### src/rtl/console_axis_pkg.sv
// Shared types for the console AXI-Stream packer and its word FIFO.
package console_axis_pkg;

  localparam int BYTE_W = 8;
  localparam int LANES  = 4;
  localparam int WORD_W = BYTE_W * LANES;
  localparam int LANE_W = $clog2(LANES);

  typedef struct packed {
    logic [WORD_W-1:0] data;
    logic [LANES-1:0]  keep;
    logic              last;
  } beat_t;

  typedef enum logic {
    ST_PACK       = 1'b0,
    ST_FLUSH_WAIT = 1'b1
  } pack_state_t;

endpackage

### src/rtl/axis_word_fifo.sv
// Synchronous FIFO of beat structs; the occupancy counter is the single
// source of full/empty, pointers wrap modulo DEPTH.
module axis_word_fifo
  import console_axis_pkg::*;
#(
  parameter  int DEPTH = 4,
  localparam int CNT_W = $clog2(DEPTH + 1),
  localparam int PTR_W = (DEPTH > 1) ? $clog2(DEPTH) : 1
) (
  input  logic             clk,
  input  logic             rst,
  input  logic             push,
  input  beat_t            push_beat,
  input  logic             pop,
  output beat_t            head,
  output logic             full,
  output logic             empty,
  output logic [CNT_W-1:0] count
);

  beat_t            mem_q [DEPTH];
  logic [PTR_W-1:0] wr_ptr_q, wr_ptr_d;
  logic [PTR_W-1:0] rd_ptr_q, rd_ptr_d;
  logic [CNT_W-1:0] count_q, count_d;
  logic             do_push, do_pop;

  function automatic logic [PTR_W-1:0] ptr_inc(input logic [PTR_W-1:0] p);
    return (p == PTR_W'(DEPTH - 1)) ? '0 : p + 1'b1;
  endfunction

  assign full    = (count_q == CNT_W'(DEPTH));
  assign empty   = (count_q == '0);
  assign count   = count_q;
  assign head    = mem_q[rd_ptr_q];
  assign do_pop  = pop && !empty;
  // A pop frees the slot this push lands in, so full plus pop is legal.
  assign do_push = push && (!full || do_pop);

  // NOTE: every always_comb output gets a default first so no latch is inferred.
  always_comb begin
    wr_ptr_d = wr_ptr_q;
    rd_ptr_d = rd_ptr_q;
    count_d  = count_q;
    if (do_push) wr_ptr_d = ptr_inc(wr_ptr_q);
    if (do_pop)  rd_ptr_d = ptr_inc(rd_ptr_q);
    if (do_push && !do_pop)      count_d = count_q + 1'b1;
    else if (do_pop && !do_push) count_d = count_q - 1'b1;
  end

  // NOTE: state registers use non-blocking assignments so all flops update together.
  always_ff @(posedge clk) begin
    if (rst) begin
      wr_ptr_q <= '0;
      rd_ptr_q <= '0;
      count_q  <= '0;
    end else begin
      wr_ptr_q <= wr_ptr_d;
      rd_ptr_q <= rd_ptr_d;
      count_q  <= count_d;
    end
  end

  // NOTE: storage is deliberately not reset; the occupancy count says what is valid.
  always_ff @(posedge clk) begin
    if (do_push) mem_q[wr_ptr_q] <= push_beat;
  end

endmodule

### src/rtl/console_axis_packer.sv
// Packs the console byte stream little-endian into 32-bit AXI-Stream words
// for the DMA S2MM channel, with an idle timeout that closes partial words.
module console_axis_packer
  import console_axis_pkg::*;
#(
  parameter  int OUT_DEPTH     = 4,
  parameter  int FLUSH_TIMEOUT = 1024,
  parameter  int CNT_W         = 16,
  localparam int PEND_W        = $clog2(OUT_DEPTH + 1)
) (
  input  logic              clk,
  input  logic              rst,
  output logic              s_tready,
  input  logic              s_tvalid,
  input  logic [7:0]        s_tdata,
  input  logic              s_tlast,
  output logic [31:0]       m_axis_tdata,
  output logic [3:0]        m_axis_tkeep,
  output logic              m_axis_tlast,
  output logic              m_axis_tvalid,
  input  logic              m_axis_tready,
  output logic [PEND_W-1:0] words_pending,
  output logic [CNT_W-1:0]  bytes_accepted,
  output logic              overflow
);

  localparam bit               FLUSH_EN   = (FLUSH_TIMEOUT != 0);
  localparam logic [CNT_W-1:0] FLUSH_LAST = CNT_W'((FLUSH_TIMEOUT > 0) ? FLUSH_TIMEOUT - 1 : 0);

  pack_state_t       state_q, state_d;
  logic [WORD_W-1:0] asm_data_q, asm_data_d;
  logic [LANES-1:0]  asm_keep_q, asm_keep_d;
  logic [LANE_W-1:0] lane_q, lane_d;
  logic [CNT_W-1:0]  timer_q, timer_d;
  logic [CNT_W-1:0]  bytes_q, bytes_d;
  logic              overflow_q, overflow_d;

  logic              fifo_push, fifo_full, fifo_empty;
  beat_t             push_beat, head;
  logic [PEND_W-1:0] fifo_count;
  logic              would_push, drop, accept, flush_due;
  logic [WORD_W-1:0] merged_data;
  logic [LANES-1:0]  merged_keep;

  axis_word_fifo #(.DEPTH(OUT_DEPTH)) u_fifo (
    .clk       (clk),
    .rst       (rst),
    .push      (fifo_push),
    .push_beat (push_beat),
    .pop       (m_axis_tready),
    .head      (head),
    .full      (fifo_full),
    .empty     (fifo_empty),
    .count     (fifo_count)
  );

  always_comb begin
    would_push = (lane_q == LANE_W'(LANES - 1)) || s_tlast;
    drop       = s_tvalid && would_push && fifo_full;
    accept     = s_tvalid && !drop;
    flush_due  = FLUSH_EN && (lane_q != '0) &&
                 ((state_q == ST_FLUSH_WAIT) || (timer_q == FLUSH_LAST));

    merged_data = asm_data_q;
    merged_data[lane_q * BYTE_W +: BYTE_W] = s_tdata;
    merged_keep = asm_keep_q;
    merged_keep[lane_q] = 1'b1;

    state_d    = state_q;
    asm_data_d = asm_data_q;
    asm_keep_d = asm_keep_q;
    lane_d     = lane_q;
    timer_d    = timer_q;
    bytes_d    = bytes_q;
    overflow_d = overflow_q;
    fifo_push  = 1'b0;
    push_beat  = '0;

    if (accept) begin
      // An accepted byte always cancels a pending or due flush.
      bytes_d = bytes_q + 1'b1;
      timer_d = '0;
      state_d = ST_PACK;
      if (would_push) begin
        fifo_push  = 1'b1;
        push_beat  = '{data: merged_data, keep: merged_keep, last: s_tlast};
        asm_data_d = '0;
        asm_keep_d = '0;
        lane_d     = '0;
      end else begin
        asm_data_d = merged_data;
        asm_keep_d = merged_keep;
        lane_d     = lane_q + 1'b1;
      end
    end else begin
      if (drop) overflow_d = 1'b1;
      if (flush_due) begin
        if (!fifo_full) begin
          fifo_push  = 1'b1;
          push_beat  = '{data: asm_data_q, keep: asm_keep_q, last: 1'b1};
          asm_data_d = '0;
          asm_keep_d = '0;
          lane_d     = '0;
          timer_d    = '0;
          state_d    = ST_PACK;
        end else begin
          state_d = ST_FLUSH_WAIT;
        end
      end else if (FLUSH_EN && (lane_q != '0)) begin
        timer_d = timer_q + 1'b1;
      end
    end
  end

  always_ff @(posedge clk) begin
    if (rst) begin
      state_q    <= ST_PACK;
      asm_data_q <= '0;
      asm_keep_q <= '0;
      lane_q     <= '0;
      timer_q    <= '0;
      bytes_q    <= '0;
      overflow_q <= 1'b0;
    end else begin
      state_q    <= state_d;
      asm_data_q <= asm_data_d;
      asm_keep_q <= asm_keep_d;
      lane_q     <= lane_d;
      timer_q    <= timer_d;
      bytes_q    <= bytes_d;
      overflow_q <= overflow_d;
    end
  end

  // Two free slots cover the byte already requested in the previous cycle.
  assign s_tready       = !rst && (fifo_count <= PEND_W'(OUT_DEPTH - 2));
  assign m_axis_tvalid  = !fifo_empty;
  assign m_axis_tdata   = fifo_empty ? '0 : head.data;
  assign m_axis_tkeep   = fifo_empty ? '0 : head.keep;
  assign m_axis_tlast   = !fifo_empty && head.last;
  assign words_pending  = fifo_count;
  assign bytes_accepted = bytes_q;
  assign overflow       = overflow_q;

endmodule

### config.mk
export PLATFORM = ihp-sg13g2
export DESIGN_NAME = console_axis_packer
export DESIGN_NICKNAME = d
export VERILOG_FILES = /design/src/rtl/console_axis_pkg.sv /design/src/rtl/axis_word_fifo.sv /design/src/rtl/console_axis_packer.sv
export SDC_FILE = /design/constraint.sdc
export NUM_CORES = 1
export LEC_CHECK = 0
export ABC_CLOCK_PERIOD_IN_PS = 4600
export BUFFER_PORTS_ARGS = -buffer_cell sg13g2_buf_2
export CAP_MARGIN = 20
export CORE_MARGIN = 22
export CORE_UTILIZATION = 45
export DETAILED_ROUTE_END_ITERATION = 8
export PLACE_DENSITY_LB_ADDON = 0.25
export SYNTH_ARGS = -nofsm -noshare
export SYNTH_HDL_FRONTEND = slang
export SYNTH_HIERARCHICAL = 1
export SYNTH_SLANG_ARGS = --single-unit
### constraint.sdc
create_clock -name clk -period 4.6 [get_ports clk]
set_clock_uncertainty 0.2 [all_clocks]
set_input_delay 0.23 -clock clk [delete_from_list [all_inputs] [get_ports clk]]
set_output_delay 0.23 -clock clk [all_outputs]
set_load 0.02 [all_outputs]
==> metrics.txt <==
CP Launch Point timer_q[1]; DP Worst Slack 1790 ps; maximum VDD drop between 1.5 and 2 mV; vias in the first global route between 8000 and 9000; setup TNS 0 ps; Slew headroom 64.1%; starting density of the core 45.5%; reg-to-reg critical path endpoint u_fifo/mem_q[3][19]; final worst setup slack 1740 ps; layout cell share with drive strength beyond 1 approximately 11%; H-tree depth 3; Worst-path clk slew approximately 20 ps; Avg Cell Area, Syn 21.3 um^2; Final #Nets around 1300; Longest Clk Path Bufs 3; Lkg Pwr 1530 nW; IO buf count 71; worst-margin pin slew between 900 and 1000 ps; Post-Syn Area around 21000 um^2; drt pass-1 iters 4; CTS resizes 0; hpwl dp about 27 mm; max-slew violations 0; maxcap violations 0; Yosys reg bits 229; WP data arrival approximately 2800 ps; HP Start s_tdata[6]; CTS Root Cell buf_8; total track usage 7.06%; fmax about 350 MHz; Clock Latency Late Sink about 300 ps; largest net degree at the start of global routing 9; CTS Buf Count 38; Synth cell types 39; FF+latch area around 11000 um^2; # IOs between 70 and 80; die height about 260 um; Routed Antenna Nets 0; TAP cells 0; max-fanout violation count 0; via count 7617; core outline area roughly 47000 um^2; Die Wd 262 um; grt ovf 0; first-pass GRT wire length approximately 57 mm; r2r worst-path depth 11; Via-to-Cell Ratio between 5 and 6; diode count 0; initial antenna violation count 0; period utilisation layout about 62%; total power between 4 and 5 mW; wire length on Metal3 16.0 mm; Total Wirelength ~36 mm; Area Overhead vs Synth 14.9%; pwr/cell area 197 nW/um^2; Worst EP required 4560 ps; Setup CP Type reg2reg; DR WL Metal4 324 um; Clock Sinks 229; instance count of the mapped netlist between 1000 and 1500; Routability Congestion approximately 0.5; post-synthesis sequential area ratio roughly 53%; YS warnings 4; Metal2 WL 20.1 mm; Rows 57; Die ar. about 69000 um^2; final cell count without fillers around 1300; Reg2Reg Setup Slack around 1700 ps; Fin. Hold Viols 0; multi-input combinational cell area 8630 um^2; Worst Hold Class in2reg; status finished clean; Worst setup SP type register; WL/cell between 20 and 30 um; Placed Cells ~1300; hold_ws 37.4 ps; # DRC 0; Starting DRT DRC Count about 300; min Tclk post-route around 2900 ps; CTS tree done; unrepaired setup endpoints after global routing no; hold endpoint asm_data_q[30]; final setup fails 0; element type at the critical path end register; RR Startpoint timer_q[1]; worst hold stages 3; Fillers 2545; crit path max fanout 8
cells in the mapped netlist:
cell type    n  area (um^2)
a21o_1      32          406
a21oi_1     27          245
a21oi_2      3         43.5
a221oi_1     1         14.5
a22oi_1      4         43.4
and2_1      42          381
and3_1       3         38.1
and4_1       4         58.1
buf_1       34          247
buf_16      13          590
buf_2       16          145
buf_4        7          102
buf_8        7          165
dfrbpq_1   229        11200
inv_1       40          218
mux2_1     138         2500
mux2_2      14          279
mux4_1      37         1410
nand2_1     63          457
nand2_2      1         10.9
nand2b_1     8         72.6
nand3_1     28          254
nand3b_1     2         25.4
nand4_1     13          142
nor2_1      64          464
nor2_2       4         43.5
nor2b_1     48          435
nor3_1      15          136
nor3_2       4         65.3
nor4_1      11          120
nor4_2       2         43.5
o21ai_1     49          445
or2_1        3         27.2
or2_2        1         10.9
or3_1        3         38.1
or4_1        4         58.1
tiehi        2         14.5
xnor2_1     12          174
xor2_1      13          189
worst max path at each step:
stage,endpoint,slack (ps)
after CTS,u_fifo/mem_q[3][19],1780
after global routing,u_fifo/mem_q[3][19],1530
after floorplan,u_fifo/mem_q[1][29],2550
final,u_fifo/mem_q[3][19],1740
after global placement,u_fifo/mem_q[3][17],1930
after detailed placement,u_fifo/mem_q[3][17],1790
cells by family (layout without fill, tap and decap cells):
family | count (synthesis) | in the layout | share of synthesized area, %
flip-flops | 229 | 229 | 52.6
XOR/XNOR | 25 | 25 | 1.70
AND/OR/NAND/NOR | 323 | 323 | 13.5
AO/OA/AOI/OAI | 116 | 116 | 5.61
buffers and inverters | 117 | 212 | 6.87
other | 2 | 229 | 0.0680
multiplexers | 189 | 189 | 19.7
per-layer routing:
| metal | vias to the layer above | GRT usage (%) | share of wire (%) |
|---|---|---|---|
| Metal1 | 4101 | - | - |
| Metal2 | 3432 | 17.6 | 55 |
| Metal3 | 84 | 11.3 | 44 |
| Metal4 | 0 | 0.0444 | 0.89 |
| Metal5 | - | 0 | 0 |
sequential cells by signal, indices dropped and copies added (netlist names), 2 cells and up, named ones only:
signal           flops
bytes_accepted      16
u_fifo/rd_ptr_q      2
u_fifo/count         3
u_fifo/mem_q       148
u_fifo/wr_ptr_q      2
timer_q             16
lane_q               2
asm_data_q          32
asm_keep_q           4
power by group:
part	total (mW)	internal (mW)	switching, mW
Combinational	0.241	0.119	0.122
Sequential	2.82	2.80	0.0279
Clock	1.77	1.17	0.597
Total	4.83	4.08	0.747
area by class of cell:
cell class,instances,area share (%)
clock buffers,42,6.89
inverters,40,0.889
multi-input cells,653,35.2
flip-flops and latches,229,45.8
tie cells,229,6.78
repair buffers,130,4.42
what timing repair did:
| action | 4_1_cts | 5_1_grt |
|---|---|---|
| setup buffers | 0 | 0 |
| endpoints found under the setup margin | 0 | 0 |
| hold buffers | 1 | 0 |
| hold endpoints to repair | 1 | 0 |
worst max-delay path, stage by stage, from the launching register on:
cell	delay (ps)
dfrbpq_1	240
nand4_1	290
nor2_2	190
a21o_1	260
nand2_1	150
nand2_1	160
and2_1	120
o21ai_1	120
nor2_2	230
buf_1	240
buf_1	290
mux2_1	220
through the flow:
stage | cell area [um^2] | utilization, %
3_3_place_gp | 22800 | 48.7
6_report | 24500 | 52.3
2_1_floorplan | 23000 | -
3_5_place_dp | 22800 | 48.7
5_1_grt | 24500 | 52.3
4_1_cts | 24500 | 52.3
cells in the final DEF (no fill, tap or decap), drive strengths merged, types with 8 or more instances in the layout:
| cell type | Yosys | routed |
|---|---|---|
| mux4 | 37 | 37 |
| nand2b | 8 | 8 |
| nand3 | 28 | 28 |
| a21oi | 30 | 30 |
| dfrbpq | 229 | 229 |
| nor2 | 68 | 68 |
| nor3 | 19 | 19 |
| buf | 77 | 171 |
| o21ai | 49 | 49 |
| tiehi | 2 | 229 |
| xor2 | 13 | 13 |
| and2 | 42 | 42 |
| a21o | 32 | 32 |
| mux2 | 152 | 152 |
| nor4 | 13 | 13 |
| xnor2 | 12 | 12 |
| nor2b | 48 | 48 |
| nand2 | 64 | 64 |
| inv | 40 | 40 |
| nand4 | 13 | 13 |
Note: power is estimated with default switching activity, not from simulation.
